===== config.mk =====
export PLATFORM = ihp-sg13g2
export DESIGN_NAME = riscv_lsu_flat
export DESIGN_NICKNAME = d
export VERILOG_FILES = /design/src/rtl/riscv_lsu_if.sv /design/src/rtl/riscv_lsu.sv /design/src/flat_wrapper.sv
export SDC_FILE = /design/constraint.sdc
export NUM_CORES = 1
export LEC_CHECK = 0
export BUFFER_PORTS_ARGS = -buffer_cell sg13g2_buf_2
export CAP_MARGIN = 25
export CORE_ASPECT_RATIO = 1.1
export CORE_MARGIN = 20
export CORE_UTILIZATION = 48
export DETAILED_ROUTE_END_ITERATION = 6
export GPL_TIMING_DRIVEN = 1
export HOLD_SLACK_MARGIN = 0.03
export PLACE_DENSITY = 0.84
export RECOVER_POWER = 50
export SLEW_MARGIN = 20
export SYNTH_ARGS = -nofsm -noshare
export SYNTH_HDL_FRONTEND = slang
export SYNTH_SLANG_ARGS = --single-unit

===== constraint.sdc =====
create_clock -name clk_i -period 1 [get_ports clk_i]
set_clock_uncertainty 0.05 [all_clocks]
set_input_delay 0 -clock clk_i [delete_from_list [all_inputs] [get_ports clk_i]]
set_output_delay 0 -clock clk_i [all_outputs]
set_load 0.01 [all_outputs]

===== src/rtl/riscv_lsu_if.sv =====
// Data-memory bus between the load-store unit (master) and the memory system (slave).
interface riscv_lsu_if;
    logic        mem_req_o;
    logic        mem_we_o;
    logic [3:0]  mem_be_o;
    logic [31:0] mem_addr_o;
    logic [31:0] mem_wd_o;
    logic [31:0] mem_rd_i;
    logic        mem_ready_i;

    modport master (
        output mem_req_o, mem_we_o, mem_be_o, mem_addr_o, mem_wd_o,
        input  mem_rd_i, mem_ready_i
    );

    modport slave (
        input  mem_req_o, mem_we_o, mem_be_o, mem_addr_o, mem_wd_o,
        output mem_rd_i, mem_ready_i
    );
endinterface


===== src/rtl/riscv_lsu.sv =====
// Load-store unit: drives one data-memory access per core request, stalls the core until
// the bus answers, and returns the extended load word plus misaligned/fault pulses.
module riscv_lsu #(
    parameter int unsigned TIMEOUT_CYCLES = 16
) (
    input  logic         clk_i,
    input  logic         rst_i,
    input  logic         core_req_i,
    input  logic         core_we_i,
    input  logic [2:0]   core_size_i,
    input  logic [31:0]  core_addr_i,
    input  logic [31:0]  core_wd_i,
    output logic [31:0]  core_rd_o,
    output logic         core_stall_o,
    output logic         lsu_misaligned_o,
    output logic         lsu_access_fault_o,
    riscv_lsu_if.master  bus
);

    localparam logic [1:0] IDLE = 2'd0;
    localparam logic [1:0] REQ  = 2'd1;
    localparam logic [1:0] DONE = 2'd2;

    localparam int unsigned CNT_W = (TIMEOUT_CYCLES == 0) ? 1 : $clog2(TIMEOUT_CYCLES + 1);
    localparam logic [CNT_W-1:0] CNT_MAX  = CNT_W'(TIMEOUT_CYCLES);
    localparam logic [CNT_W-1:0] CNT_LAST = CNT_W'((TIMEOUT_CYCLES == 0) ? 0 : TIMEOUT_CYCLES - 1);
    localparam logic TIMEOUT_EN = (TIMEOUT_CYCLES != 0);

    logic [1:0]       state_q, state_d;
    logic [CNT_W-1:0] cnt_q, cnt_d;
    logic [31:0]      rdata_q, rdata_d;
    logic [2:0]       size_q, size_d;
    logic [1:0]       off_q, off_d;
    logic             loadOk_q, loadOk_d;
    logic             mis_q, mis_d;
    logic             fault_q, fault_d;

    logic             isLegal, isMisaligned, issue, memReq;
    logic [CNT_W-1:0] cntInc;
    logic [7:0]       selByte;
    logic [15:0]      selHalf;
    logic [31:0]      extData;

    always_comb begin
        isLegal = (core_size_i == 3'd0) || (core_size_i == 3'd1) || (core_size_i == 3'd2) ||
                  (core_size_i == 3'd4) || (core_size_i == 3'd5);
        isMisaligned = ((core_size_i[1:0] == 2'd1) && core_addr_i[0]) ||
                       ((core_size_i[1:0] == 2'd2) && (core_addr_i[1:0] != 2'b00));
        issue  = ((state_q == IDLE) && core_req_i && isLegal && !isMisaligned) ||
                 ((state_q == REQ) && core_req_i);
        memReq = issue && !rst_i;
        cntInc = (cnt_q == CNT_MAX) ? cnt_q : cnt_q + 1'b1;
    end

    // Counter tracks how many cycles mem_req_o has been high for the current access,
    // so a timeout of N means exactly N request cycles before the fault.
    always_comb begin
        state_d  = state_q;
        cnt_d    = cnt_q;
        rdata_d  = rdata_q;
        size_d   = size_q;
        off_d    = off_q;
        loadOk_d = 1'b0;
        mis_d    = 1'b0;
        fault_d  = 1'b0;
        case (state_q)
            IDLE: begin
                if (core_req_i) begin
                    if (!isLegal) begin
                        fault_d = 1'b1;
                        state_d = DONE;
                    end else if (isMisaligned) begin
                        mis_d   = 1'b1;
                        state_d = DONE;
                    end else if (bus.mem_ready_i) begin
                        state_d = DONE;
                    end else begin
                        state_d = REQ;
                        cnt_d   = cntInc;
                    end
                end
            end
            REQ: begin
                if (!core_req_i) begin
                    state_d = IDLE;
                    cnt_d   = '0;
                end else if (bus.mem_ready_i) begin
                    state_d = DONE;
                    cnt_d   = '0;
                end else if (TIMEOUT_EN && (cnt_q >= CNT_LAST)) begin
                    state_d = DONE;
                    fault_d = 1'b1;
                    cnt_d   = '0;
                end else begin
                    cnt_d = cntInc;
                end
            end
            DONE: state_d = IDLE;
            default: state_d = IDLE;
        endcase
        if (issue && bus.mem_ready_i && !core_we_i) begin
            rdata_d  = bus.mem_rd_i;
            size_d   = core_size_i;
            off_d    = core_addr_i[1:0];
            loadOk_d = 1'b1;
        end
    end

    always_ff @(posedge clk_i) begin
        if (rst_i) begin
            state_q  <= IDLE;
            cnt_q    <= '0;
            rdata_q  <= '0;
            size_q   <= '0;
            off_q    <= '0;
            loadOk_q <= 1'b0;
            mis_q    <= 1'b0;
            fault_q  <= 1'b0;
        end else begin
            state_q  <= state_d;
            cnt_q    <= cnt_d;
            rdata_q  <= rdata_d;
            size_q   <= size_d;
            off_q    <= off_d;
            loadOk_q <= loadOk_d;
            mis_q    <= mis_d;
            fault_q  <= fault_d;
        end
    end

    always_comb begin
        selByte = 8'(rdata_q >> {off_q, 3'b000});
        selHalf = off_q[1] ? rdata_q[31:16] : rdata_q[15:0];
        case (size_q[1:0])
            2'd0:    extData = {{24{selByte[7] & ~size_q[2]}}, selByte};
            2'd1:    extData = {{16{selHalf[15] & ~size_q[2]}}, selHalf};
            default: extData = rdata_q;
        endcase
    end

    // Bus outputs are forced low whenever no request is on the bus, keeping it quiet.
    always_comb begin
        bus.mem_req_o  = memReq;
        bus.mem_we_o   = memReq && core_we_i;
        bus.mem_addr_o = memReq ? {core_addr_i[31:2], 2'b00} : 32'd0;
        bus.mem_be_o   = 4'b0000;
        bus.mem_wd_o   = 32'd0;
        if (memReq) begin
            case (core_size_i[1:0])
                2'd0: begin
                    bus.mem_be_o = 4'b0001 << core_addr_i[1:0];
                    bus.mem_wd_o = {4{core_wd_i[7:0]}};
                end
                2'd1: begin
                    bus.mem_be_o = 4'b0011 << {core_addr_i[1], 1'b0};
                    bus.mem_wd_o = {2{core_wd_i[15:0]}};
                end
                default: begin
                    bus.mem_be_o = 4'b1111;
                    bus.mem_wd_o = core_wd_i;
                end
            endcase
        end
        core_stall_o       = core_req_i && (state_q != DONE) && !rst_i;
        core_rd_o          = ((state_q == DONE) && loadOk_q) ? extData : 32'd0;
        lsu_misaligned_o   = (state_q == DONE) && mis_q;
        lsu_access_fault_o = (state_q == DONE) && fault_q;
    end

endmodule


===== src/flat_wrapper.sv =====
// flat-port wrapper written by rule: the top's interface ports become plain ports
module riscv_lsu_flat 
#(
    parameter int unsigned TIMEOUT_CYCLES = 16
)
  (clk_i, rst_i, core_req_i, core_we_i, core_size_i, core_addr_i, core_wd_i, core_rd_o, core_stall_o, lsu_misaligned_o, lsu_access_fault_o, bus_mem_req_o, bus_mem_we_o, bus_mem_be_o, bus_mem_addr_o, bus_mem_wd_o, bus_mem_rd_i, bus_mem_ready_i);
  riscv_lsu_if bus_i ();
  input  logic clk_i;
  input  logic rst_i;
  input  logic core_req_i;
  input  logic core_we_i;
  input  logic [2:0] core_size_i;
  input  logic [31:0] core_addr_i;
  input  logic [31:0] core_wd_i;
  output logic [31:0] core_rd_o;
  output logic core_stall_o;
  output logic lsu_misaligned_o;
  output logic lsu_access_fault_o;
  output wire logic [$bits(bus_i.mem_req_o)-1:0] bus_mem_req_o;
  output wire logic [$bits(bus_i.mem_we_o)-1:0] bus_mem_we_o;
  output wire logic [$bits(bus_i.mem_be_o)-1:0] bus_mem_be_o;
  output wire logic [$bits(bus_i.mem_addr_o)-1:0] bus_mem_addr_o;
  output wire logic [$bits(bus_i.mem_wd_o)-1:0] bus_mem_wd_o;
  input wire logic [$bits(bus_i.mem_rd_i)-1:0] bus_mem_rd_i;
  input wire logic [$bits(bus_i.mem_ready_i)-1:0] bus_mem_ready_i;
  assign bus_mem_req_o = bus_i.mem_req_o;
  assign bus_mem_we_o = bus_i.mem_we_o;
  assign bus_mem_be_o = bus_i.mem_be_o;
  assign bus_mem_addr_o = bus_i.mem_addr_o;
  assign bus_mem_wd_o = bus_i.mem_wd_o;
  assign bus_i.mem_rd_i = bus_mem_rd_i;
  assign bus_i.mem_ready_i = bus_mem_ready_i;
  riscv_lsu #(.TIMEOUT_CYCLES(TIMEOUT_CYCLES)) u_core (.clk_i(clk_i), .rst_i(rst_i), .core_req_i(core_req_i), .core_we_i(core_we_i), .core_size_i(core_size_i), .core_addr_i(core_addr_i), .core_wd_i(core_wd_i), .core_rd_o(core_rd_o), .core_stall_o(core_stall_o), .lsu_misaligned_o(lsu_misaligned_o), .lsu_access_fault_o(lsu_access_fault_o), .bus(bus_i));
endmodule

===== ihp-sg13g2_excerpts/config.mk =====
# From ihp-sg13g2/config.mk (excerpt)
# A value set with ?= is a default, which the design's own settings replace.
export DONT_USE_CELLS += \
sg13g2_lgcp_1 \
sg13g2_sighold \
sg13g2_slgcp_1 \
sg13g2_dfrbp_2
export MIN_ROUTING_LAYER    ?= Metal2
export MAX_ROUTING_LAYER    ?= Metal5

===== ihp-sg13g2_excerpts/tech.lef =====
# From ihp-sg13g2/lef/sg13g2_tech.lef (excerpt)
LAYER Metal2
  TYPE ROUTING ;
  DIRECTION VERTICAL ;
  PITCH 0.48 ;
  WIDTH 0.20 ;
END Metal2
LAYER Metal3
  TYPE ROUTING ;
  DIRECTION HORIZONTAL ;
  PITCH 0.42 ;
  WIDTH 0.20 ;
END Metal3
LAYER Metal4
  TYPE ROUTING ;
  DIRECTION VERTICAL ;
  PITCH 0.48 ;
  WIDTH 0.20 ;
END Metal4
LAYER Metal5
  TYPE ROUTING ;
  DIRECTION HORIZONTAL ;
  PITCH 0.42 ;
  WIDTH 0.20 ;
END Metal5
# From ihp-sg13g2/lef/sg13g2_stdcell.lef (excerpt)
SITE CoreSite
  CLASS CORE ;
  SIZE 0.48 BY 3.78 ;
END CoreSite

===== ihp-sg13g2_excerpts/setRC.tcl =====
# From ihp-sg13g2/setRC.tcl (excerpt)
# Resistance in kohm and capacitance in pF, per um of wire. Final timing uses extracted values instead.
set_layer_rc -layer Metal2 -resistance 2.53519E-03 -capacitance 1.69121E-04
set_layer_rc -layer Metal3 -resistance 1.54329E-03 -capacitance 1.82832E-04
set_layer_rc -layer Metal4 -resistance 6.31424E-04 -capacitance 1.66454E-04
set_layer_rc -layer Metal5 -resistance 6.84051E-04 -capacitance 8.57431E-05
set_wire_rc -signal -resistance 2.07259E-03 -capacitance 1.73072E-04
set_wire_rc -clock -resistance 2.48603E-03 -capacitance 1.44812E-04

===== ihp-sg13g2_excerpts/cells.lib =====
/* Parts of the Liberty data used for synthesis and timing (excerpt, values as in the source). It
   holds, for a selection of cell families, the type with the most total area after synthesis of run
   1. It also covers part of the worst setup path after synthesis of run 1. Delay tables are given
   for some arcs of that path, cut to the rows and columns near its slews and loads. Where several
   tables fit an arc's edges, the slowest sets its delay; tables that set no delay on this path are
   left out. Other cells, attributes and tables are omitted. */
/* ihp-sg13g2/lib/sg13g2_stdcell_typ_1p20V_25C.lib */
library (sg13g2_stdcell_typ_1p20V_25C) {
  delay_model : table_lookup;
  capacitive_load_unit (1,pf);
  leakage_power_unit : "1pW";
  time_unit : "1ns";
  voltage_unit : "1V";
  input_threshold_pct_fall : 50;
  input_threshold_pct_rise : 50;
  nom_temperature : 25;
  nom_voltage : 1.2;
  output_threshold_pct_fall : 50;
  output_threshold_pct_rise : 50;
  slew_lower_threshold_pct_fall : 20;
  slew_lower_threshold_pct_rise : 20;
  slew_upper_threshold_pct_fall : 80;
  slew_upper_threshold_pct_rise : 80;
  operating_conditions (sg13g2_stdcell_typ_1p20V_25C) {
    process : 1;
    temperature : 25;
    voltage : 1.2;
  }
  lu_table_template (TIMING_DELAY_7x7ds1) {
    variable_1 : input_net_transition;
    variable_2 : total_output_net_capacitance;
  }
  cell (sg13g2_a21oi_1) {
    area : 9.072;
    cell_leakage_power : 114.477;
    pin (Y) {
      direction : "output";
      function : "!((A1*A2)+B1)";
    }
    pin (A1) {
      direction : "input";
      capacitance : 0.00301392;
    }
    pin (A2) {
      direction : "input";
      capacitance : 0.00304949;
    }
    pin (B1) {
      direction : "input";
      capacitance : 0.00287829;
    }
  }
  cell (sg13g2_a22oi_1) {
    area : 10.8486;
    pin (Y) {
      direction : "output";
      function : "!((A1*A2)+(B1*B2))";
      timing () {
        related_pin : "A1";
        timing_sense : negative_unate;
        timing_type : combinational;
        when : "(A2 * B1)";
        cell_fall (TIMING_DELAY_7x7ds1) {
          index_1 ("0.0186, 0.0966");
          index_2 ("0.001, 0.0234");
          values ( \
            "0.0444888, 0.13967", \
            "0.0760862, 0.181709" \
          );
        }
      }
    }
    pin (A1) {
      direction : "input";
      capacitance : 0.00310361;
    }
    pin (A2) {
      direction : "input";
      capacitance : 0.00309569;
    }
    pin (B1) {
      direction : "input";
      capacitance : 0.00303787;
    }
    pin (B2) {
      direction : "input";
      capacitance : 0.00301539;
    }
  }
  cell (sg13g2_buf_4) {
    area : 14.5152;
    pin (X) {
      direction : "output";
      function : "A";
      timing () {
        related_pin : "A";
        timing_sense : positive_unate;
        timing_type : combinational;
        cell_rise (TIMING_DELAY_7x7ds1) {
          index_1 ("0.0186, 0.0966, 0.174");
          index_2 ("0.001, 0.0936");
          values ( \
            "0.0708627, 0.146472", \
            "0.112562, 0.189354", \
            "0.142069, 0.221334" \
          );
        }
      }
    }
    pin (A) {
      direction : "input";
      capacitance : 0.00370215;
    }
  }
  cell (sg13g2_dfrbpq_1) {
    area : 48.9888;
    cell_leakage_power : 510.516;
    pin (Q) {
      direction : "output";
      function : "IQ";
      timing () {
        related_pin : "CLK";
        timing_sense : non_unate;
        timing_type : rising_edge;
        cell_rise (TIMING_DELAY_7x7ds1) {
          index_1 ("0.0186, 0.0966");
          index_2 ("0.001, 0.0234");
          values ( \
            "0.156312, 0.221556", \
            "0.193883, 0.259702" \
          );
        }
      }
    }
    pin (CLK) {
      direction : "input";
      capacitance : 0.00276968;
    }
    pin (D) {
      direction : "input";
      capacitance : 0.00141962;
    }
    pin (RESET_B) {
      direction : "input";
      capacitance : 0.00508666;
    }
    ff (IQ,IQN) {
      clear : "RESET_B'";
      clocked_on : "CLK";
      next_state : "D";
    }
  }
  cell (sg13g2_nand3_1) {
    area : 9.072;
    cell_leakage_power : 87.1848;
    pin (Y) {
      direction : "output";
      function : "!(A*B*C)";
      timing () {
        related_pin : "C";
        timing_sense : negative_unate;
        timing_type : combinational;
        cell_rise (TIMING_DELAY_7x7ds1) {
          index_1 ("0.0186, 0.0966");
          index_2 ("0.001, 0.0234");
          values ( \
            "0.0313866, 0.0958941", \
            "0.0617536, 0.139592" \
          );
        }
      }
    }
    pin (A) {
      direction : "input";
      capacitance : 0.00287977;
    }
    pin (B) {
      direction : "input";
      capacitance : 0.00300949;
    }
    pin (C) {
      direction : "input";
      capacitance : 0.00297917;
    }
  }
  cell (sg13g2_nor3_1) {
    area : 9.072;
    cell_leakage_power : 95.0841;
    pin (Y) {
      direction : "output";
      function : "!(A+B+C)";
    }
    pin (A) {
      direction : "input";
      capacitance : 0.00301098;
    }
    pin (B) {
      direction : "input";
      capacitance : 0.00302226;
    }
    pin (C) {
      direction : "input";
      capacitance : 0.00289876;
    }
  }
}

=== After elaboration in Yosys (flattened, before gate mapping) ===
Cells that the tools add are included.

* Add/sub/neg operators: 1
* $mul: 0
* Div/mod/pow operators: 0
* Magnitude comparators: 1
* Eq/ne operators: 16
* Shift-type cells: 3
* Muxes and demuxes: 33
* Bitwise logic cells: 6
* Reductions and logical operators: 33

{| class="wikitable"
|+ Operators with widths
! operator !! count
|-
| one-hot mux 32 bit (2 select lines) || 2
|-
| two-way mux 32 bit || 3
|-
| two-way mux 5 bit || 8
|-
| right shift 32 x 5 -> 8 bit || 1
|-
| two-way mux 16 bit || 1
|-
| logical AND 1 bit || 15
|-
| two-way mux 2 bit || 7
|-
| one-hot mux 5 bit (2 select lines) || 1
|-
| != test 2 bit (second input constant) || 4
|-
| one-hot mux 4 bit (2 select lines) || 1
|-
| two-way mux 1 bit || 7
|-
| equality test 2 x 1 -> 1 bit (second input constant) || 3
|-
| equality test 3 bit (second input constant) || 2
|-
| logical NOT 2 bit || 3
|-
| logical OR 1 bit || 6
|-
| adder 5 x 1 -> 5 bit (second input constant) || 1
|-
| equality test 5 bit (second input constant) || 1
|-
| >= comparator 5 x 4 -> 1 bit (second input constant) || 1
|-
| AND reduction 5 bit || 1
|-
| equality test 2 bit (second input constant) || 2
|-
| two-way mux 4 bit || 1
|-
| != test 4 bit (second input constant) || 1
|-
| inverter 1 bit || 4
|-
| one-hot mux 2 bit (2 select lines) || 1
|-
| other kinds (12) || 16
|}

* Register bits after elaboration: 47
* Latch bits: 0
* RAM bits: 0
* Memory bits (read-only): 0
* Memories kept: 0

=== Longest topological paths before layout ===
Gate-level depths: netlist of run 1.

* Depth after elaboration: 11
* Depth in mapped cells: 8
* Mapped depth without buffers: 4

=== Least setup slack after synthesis of run 1 ===
OpenSTA, ideal clock, no wires.

* Path type: register to register
* Start point: reg u_core.state_q[0]
* End point: reg u_core.off_q[0]
* Data arrival time: 875 ps
* Required time: 829 ps
* Slack: -46 ps
* Cell stages (with the launch flop): 8
* Buffers on the path: 3
* Cell sequence: dfrbpq_1 -> nor2b_1 -> buf_2 -> and2_1 -> buf_4 -> buf_2 -> a22oi_1 -> nand3_1

* Longest elaborated chain between the ends: 7
* Elaborated cells between the ends (all ways): 9
* Those cells by class: 1 x eq/ne; 8 x reduce/logical

{| class="wikitable"
|+ RTL lines
! what !! line !! text
|-
| start, declared || riscv_lsu.sv:29 || <nowiki>logic [1:0] state_q, state_d;</nowiki>
|-
| start signal, assigned || riscv_lsu.sv:120 || <nowiki>state_q <= state_d;</nowiki>
|-
| logical NOT 2 bit || riscv_lsu.sv:49 || <nowiki>issue = ((state_q == IDLE) && core_req_i && isLegal && !isMisaligned) ||</nowiki>
|-
| logical AND 1 bit (3 in a row) || riscv_lsu.sv:49 ||
|-
| logical OR 1 bit * || riscv_lsu.sv:49 ||
|-
| logical AND 1 bit * (2 in a row) || riscv_lsu.sv:101 || <nowiki>if (issue && bus.mem_ready_i && !core_we_i) begin</nowiki>
|-
| end signal, assigned || riscv_lsu.sv:115 || <nowiki>off_q <= '0;</nowiki>
|-
| end signal, assigned || riscv_lsu.sv:124 || <nowiki>off_q <= off_d;</nowiki>
|-
| end, declared || riscv_lsu.sv:33 || <nowiki>logic [1:0] off_q, off_d;</nowiki>
|}

Every way passes the cells marked *; elsewhere a longest branch is shown, timed or not.
A chain may end at the register's enable or synchronous reset.

=== Final worst setup path of run 1 ===
* Start point: reg u_core.size_q[1]
* End point: out core_rd_o[19]

* Longest elaborated chain between the ends: 3
* Elaborated cells between the ends (all ways): 4
* Those cells by class: 1 x eq/ne; 2 x mux; 1 x reduce/logical

{| class="wikitable"
|+ RTL lines
! what !! line !! text
|-
| start, declared || riscv_lsu.sv:32 || <nowiki>logic [2:0] size_q, size_d;</nowiki>
|-
| start signal, assigned || riscv_lsu.sv:123 || <nowiki>size_q <= size_d;</nowiki>
|-
| equality test 2 x 1 -> 1 bit / logical NOT 2 bit (equally long branches) || riscv_lsu.sv:134 || <nowiki>case (size_q[1:0])</nowiki>
|-
| one-hot mux 32 bit (2 select lines) * || riscv_lsu.sv:134 ||
|-
| two-way mux 32 bit * || riscv_lsu.sv:165 || <nowiki>core_rd_o = ((state_q == DONE) && loadOk_q) ? extData : 32'd0;</nowiki>
|-
| end, declared || flat_wrapper.sv:15 || <nowiki>output logic [31:0] core_rd_o;</nowiki>
|}

Marks and branches as above.

=== Use of the excerpt's cells after synthesis of run 1 ===
{| class="wikitable"
|+ Cells by type
! cell !! count !! area of all instances (um^2)
|-
| dfrbpq_1 || 47 || 2302.5
|-
| nor3_1 || 94 || 852.8
|-
| nand3_1 || 78 || 707.6
|-
| a21oi_1 || 67 || 607.8
|-
| a22oi_1 || 54 || 585.8
|-
| buf_4 || 15 || 217.7
|-
| types not in the excerpt (26) || 447 || 3977.2
|-
| total || 802 || 9251.4
|}

=== Cell delays on the worst setup path before layout of run 1 ===
OpenSTA, ideal clock, no wires.

* Path type: register to register
* Clock arrival at the launching flip-flop: 0.0000 ns

{| class="wikitable"
|+ Arcs
! cell !! timing arc !! edge in and out !! input transition (ns) !! load capacitance (pF) !! cell delay (ns) !! arrival at the output (ns)
|-
| dfrbpq_1 || CLK -> Q || rise -> rise || 0.0000 || 0.0174 || 0.1951 || 0.1951
|-
| nor2b_1 || B_N -> Y || rise -> rise || 0.0802 || 0.0027 || 0.1081 || 0.3032
|-
| buf_2 || A -> X || rise -> rise || 0.0469 || 0.0230 || 0.1036 || 0.4068
|-
| and2_1 || B -> X || rise -> rise || 0.0586 || 0.0096 || 0.1134 || 0.5202
|-
| buf_4 || A -> X || rise -> rise || 0.0527 || 0.0296 || 0.1126 || 0.6328
|-
| buf_2 || A -> X || rise -> rise || 0.0474 || 0.0308 || 0.1158 || 0.7486
|-
| a22oi_1 || A1 -> Y || rise -> fall || 0.0735 || 0.0029 || 0.0752 || 0.8238
|-
| nand3_1 || C -> Y || fall -> rise || 0.0661 || 0.0014 || 0.0512 || 0.8750
|}

* Data arrival time: 0.8750 ns
* Required time: 0.8294 ns
* Slack: -0.0457 ns

==> results of run 1 <==
[per-stage QoR]
stage          setup TNS, ns  hold WS [ns]  utilization
2_1_floorplan              0        0.0176            -
3_3_place_gp          -0.247         0.146        0.673
3_5_place_dp           -2.26         0.150        0.673
4_1_cts               -17.03        0.0337        0.759
5_1_grt               -37.22        0.0672        0.802
6_report              -28.00        0.0513        0.802
[cells in the final DEF (no fill, tap or decap), types with 2 or more instances in the layout]
| cell | netlist | routed |
|---|---|---|
| buf_4 | 15 | 16 |
| a21oi_1 | 67 | 47 |
| a21oi_2 | 1 | 21 |
| nor2b_2 | 2 | 6 |
| nor2_1 | 17 | 15 |
| nand2_2 | 0 | 7 |
| buf_16 | 1 | 28 |
| or2_1 | 3 | 2 |
| mux2_1 | 8 | 8 |
| tielo | 1 | 2 |
| nand3_1 | 78 | 78 |
| nand2b_1 | 3 | 3 |
| buf_1 | 40 | 101 |
| buf_8 | 5 | 48 |
| nor3_1 | 94 | 40 |
| nor2_2 | 1 | 3 |
| dfrbpq_2 | 0 | 7 |
| dfrbpq_1 | 47 | 40 |
| a22oi_1 | 54 | 54 |
| and2_1 | 58 | 57 |
| a21o_1 | 14 | 14 |
| nor2b_1 | 58 | 54 |
| buf_2 | 26 | 240 |
| inv_1 | 86 | 86 |
| nand2_1 | 36 | 29 |
| o21ai_1 | 56 | 56 |
| and3_1 | 4 | 4 |
| tiehi | 1 | 47 |
| nor3_2 | 16 | 70 |
| nand3b_1 | 3 | 3 |
| nand4_1 | 4 | 4 |
[path summary, 6_finish.rpt]
| kind | start | endpoint | slack (ns) |
|---|---|---|---|
| min | bus_mem_rd_i[20] | u_core.rdata_q[20] | 0.05 |
| max | u_core.size_q[1] | core_rd_o[19] | -0.30 |
| min reg2reg | u_core.cnt_q[3] | u_core.cnt_q[3] | 0.34 |
| max reg2reg | u_core.state_q[0] | u_core.rdata_q[18] | -0.17 |
[cell families (layout without fill, tap and decap cells)]
family	count (synthesis)	after routing	synth area share
AO/OA/AOI/OAI	193	193	0.206
buffers and inverters	173	520	0.149
flip-flops	47	47	0.249
multiplexers	8	8	0.0157
other	2	49	0.00157
AND/OR/NAND/NOR	379	379	0.379
[timing repair]
action,CTS,global route
gates cloned,0,0
endpoints found under the setup margin,127,146
setup buffers,28,13
endpoints found under the hold margin,0,0
resized for setup,145,73
pin swaps,86,47
[metal layers]
metal | wire, µm | up-vias
Metal4 | 4950 | 22
Metal2 | 17100 | 3647
Metal1 | - | 3492
Metal5 | 128 | -
Metal3 | 15400 | 745
[worst register-to-register path: cells and delay by family (launching register included)]
| kind | cells | stage delay [ns] |
|---|---|---|
| AND/OR/NAND/NOR | 3 | 0.38 |
| buffers and inverters | 4 | 0.31 |
| flip-flops | 1 | 0.21 |
| AO/OA/AOI/OAI | 1 | 0.09 |
[cell type report]
type	instances	area, µm²
inverter	86	470
sequential	47	2320
fill	667	3660
tie	49	356
clock buffer	15	256
timing repair buffer	418	5290
clock inverter	1	5.44
multi-input combinational	580	6110
[Yosys cell counts, types with 14 or more instances]
master,instances,area share
a21o_1,14,0.019
a21oi_1,67,0.066
a22oi_1,54,0.063
and2_1,58,0.057
buf_1,40,0.031
buf_2,26,0.025
buf_4,15,0.024
dfrbpq_1,47,0.25
inv_1,86,0.051
nand2_1,36,0.028
nand3_1,78,0.076
nor2_1,17,0.013
nor2b_1,58,0.057
nor3_1,94,0.092
nor3_2,16,0.028
o21ai_1,56,0.055
[power breakdown]
part / switching (mW) / internal [mW]
combinational: 0.905 / 0.934
sequential: 0.0748 / 2.69
clock: 0.553 / 0.733
total: 1.53 / 4.36
[state kept, by name, summed over array words and instances, names as in the netlist]
name / count
u_core.state_q: 2
u_core.rdata_q: 32
u_core.mis_q: 1
u_core.off_q: 2
u_core.fault_q: 1
u_core.loadOk_q: 1
u_core.size_q: 3
u_core.cnt_q: 5
==> results.sh, run 1 <==
export IMPL_n_antenna_cell=0
export IMPL_globalRouteTotalUtil=0.140
export IMPL_cpPeakStageDelay_ns=0.27
export IMPL_pin_count=209
export IMPL_dieArea_mm2=0.0320
export IMPL_nWellTaps=0
export IMPL_cp_cell_sequence="buf_1 -> buf_2 -> buf_2 -> nand2_1 -> a21oi_2 -> buf_2"
export IMPL_cts_tree="done"
export IMPL_use_metal2=0.357
export IMPL_start_util=0.501
export IMPL_grt_pass1_wl_mm=50.6
export IMPL_crit_top_cell="buf_2"
export IMPL_p_leak_nw=391
export IMPL_rsz0062_at_grt="yes"
export IMPL_area_growth_pct=60.0
export IMPL_final_setup_worst_slack_ns=-0.305
export IMPL_drt_iter0_markers=812
export IMPL_synth_area_mm2=0.00925
export IMPL_dpl_cell_area_mm2=0.0124
export IMPL_ys_types=32
export IMPL_rows=37
export IMPL_yosys_most_used_dff="dfrbpq_1"
export IMPL_cap_violations=0
export IMPL_finalCriticalPeriod_ns=1.30
export IMPL_clkTransAtPathRegs_ns=0.04
export IMPL_syn_inst=802
export IMPL_cp_depth=6
export IMPL_hold_class="primary input to flop"
export IMPL_grt_util_metal3=0.210
export IMPL_numPortBuffers=206
export IMPL_yosysSeqAreaShare=0.249
export IMPL_worst_r2r_path_depth=8
export IMPL_grt_pass1_vias=7013
export IMPL_crit_type="flop to output port"
export IMPL_arrival_ns=1.25
export IMPL_slew_viol_final=0
export IMPL_vias=7906
export IMPL_tightest_slew_ns=0.292
export IMPL_ys_warn_count=1
export IMPL_max_freq_ghz=0.766
export IMPL_metal4_usage=0.0117
export IMPL_power_density_mw_per_mm2=398
export IMPL_antenna_found_initial=0
export IMPL_grt_overflow=0
export IMPL_vdd_drop_max_uv=9550
export IMPL_power_mw=5.89
export IMPL_ant_nets=0
export IMPL_grt_max_degree=9
export IMPL_first_pass_iters=4
export IMPL_die_w_um=172
export IMPL_violations="negative setup slack"
export IMPL_numCtsBuffers=9
export IMPL_core_mm2=0.0185
export IMPL_via_per_inst=6.61
export IMPL_wl_per_cell_um=31.5
export IMPL_crit_buf_inv=4
export IMPL_wirelength_mm=37.6
export IMPL_fin_area_mm2=0.0148
export IMPL_numPlacedInstances=1143
export IMPL_avgSynthCellArea_um2=11.5
export IMPL_die_h_um=186
export IMPL_ctsHoldBuffers=0
export IMPL_preCtsSetupSlack_ns=-0.0954
export IMPL_clockBufferDepth=2
export IMPL_start_kind="flop"
export IMPL_worstPathRequired_ns=0.95
export IMPL_gp_congestion=0.659
export IMPL_drv_fanout=0
export IMPL_nets=1295
export IMPL_busiest_layer="Metal2"
export IMPL_instances_no_fill=1196
export IMPL_synth_seq_cells=47
export IMPL_end_kind="output port"
export IMPL_insertion_delay_ns=0.18
export IMPL_slew_headroom=0.884
export IMPL_dp_hpwl_mm=24.2
export IMPL_htreeDepth=3
export IMPL_setup_viol=140
export IMPL_cp_slowest_cell="dfrbpq_1"
export IMPL_remaining_drc_errors=0
export IMPL_hold_viol_final=0
export IMPL_period_share=1.30
export IMPL_min_path_cells=5
export IMPL_clockRootBuffer="buf_8"
export IMPL_status="finished with violations"
export IMPL_cts_sinks=47
export IMPL_crit_family="buffers and inverters"
export IMPL_layout_drive_gt1_share=0.376
export IMPL_critPathMaxFanout=8
Note: power is estimated with default switching activity, not from simulation.
==> run 2: changes to the inputs <==
- ABC_AREA: default -> 1
- CORE_UTILIZATION: 48 -> 45
- PLACE_DENSITY: 0.84 -> 0.83
==> run 2 against run 1 <==
The flow still finishes with violations (negative setup slack). Die area shrank 12%. Register-to-register slack worse by 0.12 ns. Non-clock buffer count fell by 51. Wire length is 31% lower. Synthesized cell count is 24% lower. Via count is 31% lower. Clock power is 35% lower. Highest routed layer is now Metal4. Combinational power decreased by 28%. Sequential power decreased by 4%. Sequential cell count did not move. Global-route usage is 2.4 points lower.
==> results.sh, run 2 <==
export IMPL_final_common_cell="buf_2"
export IMPL_yosysTopAreaCellShare=0.311
export IMPL_final_cell_mix="buf_2, nand2_1, buf_1"
export IMPL_vdd_drop_max_uv=11000
export IMPL_hold_class="primary input to flop"
export IMPL_worstPathRequired_ns=0.95
export IMPL_cp_cell_sequence="inv_2 -> nand2_2 -> nor3_2 -> nand2_2 -> nand2_2 -> nand2_2 -> buf_8 -> buf_16 -> nor2b_1 -> buf_2"
export IMPL_instances_no_fill=997
export IMPL_synthTopCellsByArea="dfrbpq_1, nand2_1, a21oi_1"
export IMPL_power_density_mw_per_mm2=397
export IMPL_ys_types=31
export IMPL_crit_top_cell="nand2_2"
export IMPL_slew_viol_final=0
export IMPL_avgSynthCellArea_um2=12.1
export IMPL_die_h_um=174
export IMPL_start_kind="flop"
export IMPL_wirelength_mm=26.0
export IMPL_worst_hold_slack_ns=0.0242
export IMPL_end_kind="output port"
export IMPL_gp_congestion=0.665
export IMPL_crit_buf_inv=4
export IMPL_antenna_found_initial=0
export IMPL_wl_metal4_mm=1.95
export IMPL_rows=34
export IMPL_n_antenna_cell=0
export IMPL_first_pass_iters=4
export IMPL_cpPeakStageDelay_ns=0.19
export IMPL_post_route_util=0.775
export IMPL_numPortBuffers=206
export IMPL_nWellTaps=0
export IMPL_reg_largest_list="u_core.rdata_q (32), u_core.cnt_q (5), u_core.size_q (3)"
export IMPL_pwr_share_seq=0.552
export IMPL_grt_overflow=0
export IMPL_numPlacedInstances=925
export IMPL_grt_pass1_vias=5305
export IMPL_status="finished with violations"
export IMPL_core_mm2=0.0157
export IMPL_p_clk_frac=0.174
export IMPL_synth_area_mm2=0.00739
export IMPL_drv_fanout=0
export IMPL_layout_drive_gt1_share=0.457
export IMPL_yosysSeqAreaShare=0.311
export IMPL_final_setup_worst_slack_ns=-0.345
export IMPL_wl_metal3_mm=11.9
export IMPL_start_util=0.472
export IMPL_switching_power_mw=1.08
export IMPL_via_per_inst=5.51
export IMPL_slew_headroom=0.929
export IMPL_p_sw_frac=0.225
export IMPL_clockRootBuffer="buf_4"
export IMPL_die_w_um=162
export IMPL_grt_max_degree=9
export IMPL_wl_per_cell_um=26.0
export IMPL_synth_seq_cells=47
export IMPL_rsz0062_at_grt="yes"
export IMPL_yosysTopAreaCell="dfrbpq_1"
export IMPL_yosysMostFrequentCell="nand2_1"
export IMPL_htreeDepth=3
export IMPL_drt_metal2_wl_mm=12.1
export IMPL_ys_warn_count=1
export IMPL_hold_viol_final=0
export IMPL_pin_count=209
export IMPL_nets=1096
export IMPL_insertion_delay_ns=0.23
export IMPL_tightest_slew_ns=0.179
export IMPL_cts_tree="done"
export IMPL_setup_viol=139
export IMPL_dieArea_mm2=0.0283
export IMPL_dp_hpwl_mm=18.4
export IMPL_remaining_drc_errors=0
export IMPL_pwr_share_comb=0.274
export IMPL_vias=5490
export IMPL_violations="negative setup slack"
export IMPL_grt_pass1_wl_mm=37.4
export IMPL_crit_family="simple AND/OR/NAND/NOR gates"
export IMPL_clockBufferDepth=2
export IMPL_p_int_mw=3.74
export IMPL_power_mw=4.82
export IMPL_cp_slowest_cell="dfrbpq_1"
export IMPL_largest_reg_flops=32
export IMPL_area_growth_pct=64.2
export IMPL_numCtsBuffers=9
export IMPL_arrival_ns=1.29
export IMPL_critPathMaxFanout=5
export IMPL_drt_iter0_markers=372
export IMPL_period_share=1.34
export IMPL_crit_type="flop to output port"
export IMPL_finalCriticalPeriod_ns=1.34
export IMPL_regMostFlops="u_core.rdata_q"
export IMPL_clkTransAtPathRegs_ns=0.04
export IMPL_p_leak_nw=342
export IMPL_synth_common_cells="nand2_1, a21oi_1, inv_1"
export IMPL_globalRouteTotalUtil=0.116
export IMPL_ant_nets=0
export IMPL_yosys_most_used_dff="dfrbpq_1"
export IMPL_ctsHoldBuffers=35
export IMPL_max_freq_ghz=0.744
export IMPL_cap_violations=0
export IMPL_syn_inst=612
export IMPL_cts_sinks=47
## run 2: layout make-up
type                            instances  area (µm²)
Multi-Input combinational cell        445        4450
Timing Repair Buffer                  367        4410
Fill cell                             653        3530
Sequential cell                        47        2310
Inverter                               73         432
Tie cell                               49         356
Clock buffer                           15         174
Clock inverter                          1        5.44
## run 2: logic make-up (layout without fill, tap and decap cells)
logic type / Yosys count / in the layout / synth area share
flip-flops: 47 / 47 / 0.311
buffers and inverters: 118 / 456 / 0.137
AO/OA/AOI/OAI: 135 / 135 / 0.180
XOR/XNOR: 1 / 1 / 0.00196
AND/OR/NAND/NOR: 309 / 309 / 0.368
other: 2 / 49 / 0.00196
## run 2: timing repair
action / in CTS / in global routing
hold endpoints to repair: 37 / 1
resized for setup: 121 / 52
pin swaps: 30 / 21
endpoints found under the setup margin: 140 / 149
setup buffers: 22 / 9
## run 2: per-stage QoR
stage / setup TNS [ns] / area, µm² / setup WS (ns)
CTS: -35.12 / 11800 / -0.324
floorplan: -0.447 / 7740 / -0.0267
detailed placement: -9.41 / 10000 / -0.147
global route: -49.65 / 12100 / -0.432
finish: -37.37 / 12100 / -0.345
global placement: -2.74 / 10000 / -0.0520
## run 2: metal layers
| metal | vias to the layer above | share of wire | GRT usage |
|---|---|---|---|
| Metal2 | 2461 | 0.47 | 0.283 |
| Metal5 | - | 0 | 0 |
| Metal1 | 2709 | - | - |
| Metal3 | 320 | 0.46 | 0.190 |
| Metal4 | 0 | 0.075 | 0.00335 |
## run 2: power by group through the flow
stage                     Clock (mW)  Combinational, mW  Sequential (mW)
after detailed placement           0              0.937             2.69
after global routing           0.945               1.41             2.66
after floorplan                    0              0.565             2.68
final                          0.839               1.32             2.66
after CTS                      0.854               1.21             2.66
after global placement             0              0.920             2.69
## run 2: final timing paths
check | cells past startpoint | endpoint | slack [ns] | start
worst max-delay path | 10 | bus_mem_addr_o[28] | -0.34 | u_core.state_q[0]
worst min-delay path | 4 | u_core.state_q[1] | 0.02 | core_req_i
worst max register to register | 11 | u_core.rdata_q[15] | -0.29 | u_core.state_q[0]
worst min register to register | 2 | u_core.cnt_q[2] | 0.26 | u_core.cnt_q[2]
## run 2: worst register-to-register path: cells and delay by family (launching register included)
family                 cells  stage delay, ns
flip-flops                 1            0.19
AND/OR/NAND/NOR            7            0.55
buffers and inverters      4            0.41
==> run 3: changes to the inputs <==
--- a/config.mk
+++ b/config.mk
@@ -10,5 +10,7 @@
 export CAP_MARGIN = 25
+export CELL_PAD_IN_SITES_DETAIL_PLACEMENT = 2
+export CELL_PAD_IN_SITES_GLOBAL_PLACEMENT = 2
 export CORE_ASPECT_RATIO = 1.1
 export CORE_MARGIN = 20
-export CORE_UTILIZATION = 45
+export CORE_UTILIZATION = 25
 export DETAILED_ROUTE_END_ITERATION = 6
@@ -16,2 +18,3 @@
 export HOLD_SLACK_MARGIN = 0.03
+export MAX_ROUTING_LAYER = Metal4
 export PLACE_DENSITY = 0.83
==> constraint.sdc (replaced) <==
create_clock -name clk_i -period 1 [get_ports clk_i]
set_clock_uncertainty 0.05 [all_clocks]
set_input_delay 0.05 -clock clk_i [delete_from_list [all_inputs] [get_ports clk_i]]
set_output_delay 0.05 -clock clk_i [all_outputs]
set_load 0.01 [all_outputs]
==> run 3 against run 2 <==
First-iteration DRC count decreased by 32%. Wire length increased by 25%. Critical endpoint is now core_rd_o[18]. The flow still finishes with violations (negative setup slack). Combinational power increased by 14%. Power increased by 14%.
==> results.sh, run 3 (same netlist as run 2, synthesis figures left out) <==
export IMPL_numPortBuffers=206
export IMPL_grt_pass1_wl_mm=44.4
export IMPL_r2r_slack_ns=-0.20
export IMPL_worst_r2r_path_depth=11
export IMPL_pwr_share_seq=0.489
export IMPL_crit_buf_inv=6
export IMPL_ant_nets=0
export IMPL_tightest_slew_ns=0.231
export IMPL_worstPathRequired_ns=0.90
export IMPL_end_kind="output port"
export IMPL_power_density_mw_per_mm2=433
export IMPL_slew_viol_final=0
export IMPL_violations="negative setup slack"
export IMPL_rr_endpoint="u_core.rdata_q[21]"
export IMPL_remaining_drc_errors=0
export IMPL_htreeDepth=3
export IMPL_p_clk_frac=0.235
export IMPL_die_h_um=220
export IMPL_insertion_delay_ns=0.18
export IMPL_clkTransAtPathRegs_ns=0.03
export IMPL_pwr_share_comb=0.276
export IMPL_clockBufferDepth=2
export IMPL_grt_max_degree=9
export IMPL_reg_largest_list="u_core.rdata_q (32), u_core.cnt_q (5), u_core.size_q (3)"
export IMPL_final_cell_mix="buf_2, nand2_1, buf_1"
export IMPL_slew_headroom=0.908
export IMPL_crit_type="flop to output port"
export IMPL_p_sw_frac=0.233
export IMPL_wirelength_mm=32.3
export IMPL_pin_count=209
export IMPL_rows=47
export IMPL_grt_overflow=0
export IMPL_gp_congestion=0.827
export IMPL_dpl_cell_area_mm2=0.0103
export IMPL_fill_cells=1982
export IMPL_finalCriticalPeriod_ns=1.42
export IMPL_cts_sinks=47
export IMPL_p_leak_nw=1120
export IMPL_cp_cell_sequence="inv_2 -> buf_1 -> nor2_2 -> nand2_1 -> inv_2 -> o21ai_1 -> buf_8 -> buf_8 -> a21oi_2 -> buf_2"
export IMPL_start_kind="flop"
export IMPL_multi_input_area_mm2=0.00458
export IMPL_instances_no_fill=1006
export IMPL_worst_hold_slack_ns=0.0839
export IMPL_vias=5350
export IMPL_numCtsBuffers=9
export IMPL_drt_iter0_markers=252
export IMPL_critPathMaxFanout=6
export IMPL_cpPeakStageDelay_ns=0.21
export IMPL_final_common_cell="buf_2"
export IMPL_drv_fanout=0
export IMPL_fin_area_mm2=0.0127
export IMPL_wl_per_cell_um=32.2
export IMPL_start_util=0.254
export IMPL_largest_reg_flops=32
export IMPL_crit_start="u_core.size_q[0]"
export IMPL_layout_drive_gt1_share=0.506
export IMPL_vdd_drop_max_uv=5320
export IMPL_hold_start="bus_mem_rd_i[11]"
export IMPL_status="finished with violations"
export IMPL_nWellTaps=0
export IMPL_core_mm2=0.0291
export IMPL_arrival_ns=1.32
export IMPL_r2r_start="u_core.state_q[1]"
export IMPL_crit_family="buffers and inverters"
export IMPL_cts_tree="done"
export IMPL_clockRootBuffer="buf_8"
export IMPL_via_per_inst=5.32
export IMPL_max_freq_ghz=0.706
export IMPL_hold_viol_final=0
export IMPL_dieArea_mm2=0.0449
export IMPL_final_setup_worst_slack_ns=-0.417
export IMPL_area_growth_pct=71.2
export IMPL_cp_slowest_cell="o21ai_1"
export IMPL_n_antenna_cell=0
export IMPL_crit_end="core_rd_o[18]"
export IMPL_dp_hpwl_mm=23.4
export IMPL_antenna_found_initial=0
export IMPL_period_share=1.42
export IMPL_globalRouteTotalUtil=0.123
export IMPL_ctsHoldBuffers=0
export IMPL_regMostFlops="u_core.rdata_q"
export IMPL_post_route_util=0.435
export IMPL_die_w_um=204
export IMPL_first_pass_iters=4
export IMPL_grt_pass1_vias=5745
export IMPL_cap_violations=0
export IMPL_switching_power_mw=1.28
export IMPL_rsz0062_at_grt="yes"
export IMPL_cp_depth=10
export IMPL_numPlacedInstances=954
export IMPL_setup_viol=138
export IMPL_hold_class="primary input to flop"
export IMPL_p_int_mw=4.20
export IMPL_seqCellArea_mm2=0.00232
export IMPL_nets=1105
## run 3: changes by cell type in the layout (fill, tap and decap cells not counted), moves of 9 or more
cell / change
dlygate4sd3_1: -35
buf_8: +29
buf_1: +28
buf_4: -11
nand2_1: -10
nand2_2: +10
a21oi_1: -9
a21oi_2: +9
## run 3: worst register-to-register path, stage delays in order (launching register included)
cell and delay (ns):
dfrbpq_2 0.20, buf_8 0.08, nor2_2 0.09, nand2_2 0.07, nand2_2 0.06, buf_8 0.10, buf_8 0.08, buf_16 0.07
buf_8 0.06, nand3_1 0.10, nand2_1 0.06, nor2_1 0.06
## run 3: routing by layer
metal	routed length [µm]	global-route usage
Metal2	17400	0.227
Metal3	13700	0.136
Metal4	1330	0
Metal5	0	-
## run 3: power by group through the flow
stage | registers [mW] | logic, mW | clock network (mW)
floorplan | 2.68 | 0.572 | 0
global placement | 2.69 | 0.991 | 0
detailed placement | 2.70 | 1.02 | 0
CTS | 2.67 | 1.25 | 1.29
global route | 2.69 | 1.62 | 1.39
finish | 2.68 | 1.51 | 1.29
## run 3: how the worst min path moves through the flow
stage | endpoint | slack, ns | cells past startpoint
2_1_floorplan | bus_mem_addr_o[12] | 0.12 | 1
3_3_place_gp | u_core.cnt_q[2] | 0.24 | 2
3_5_place_dp | u_core.cnt_q[3] | 0.25 | 2
4_1_cts | u_core.rdata_q[30] | 0.07 | 5
5_1_grt | u_core.rdata_q[11] | 0.07 | 5
6_report | u_core.rdata_q[11] | 0.08 | 5
## run 3: area by class of cell
| class | count | area share |
|---|---|---|
| repair buffers | 376 | 0.370 |
| multi-input cells | 445 | 0.362 |
| flip-flops and latches | 47 | 0.183 |
| inverters | 73 | 0.0358 |
| tie cells | 49 | 0.0281 |
| clock buffers | 15 | 0.0202 |
| clock inverters | 1 | 0.000430 |
## run 3: repair_timing
item	CTS	global route
cloned	0	0
resized for setup	140	113
endpoints found under the setup margin	146	149
pin swaps	22	36
endpoints found under the hold margin	0	0
setup buffers	29	21
## run 3: stage by stage
| step | total power [mW] | setup TNS, ns | setup slack, ns |
|---|---|---|---|
| 6_report | 5.48 | -32.06 | -0.417 |
| 5_1_grt | 5.70 | -44.31 | -0.501 |
| 4_1_cts | 5.22 | -29.54 | -0.299 |
| 3_5_place_dp | 3.72 | -15.09 | -0.173 |
| 3_3_place_gp | 3.68 | -11.12 | -0.148 |
| 2_1_floorplan | 3.25 | -0.448 | -0.0267 |
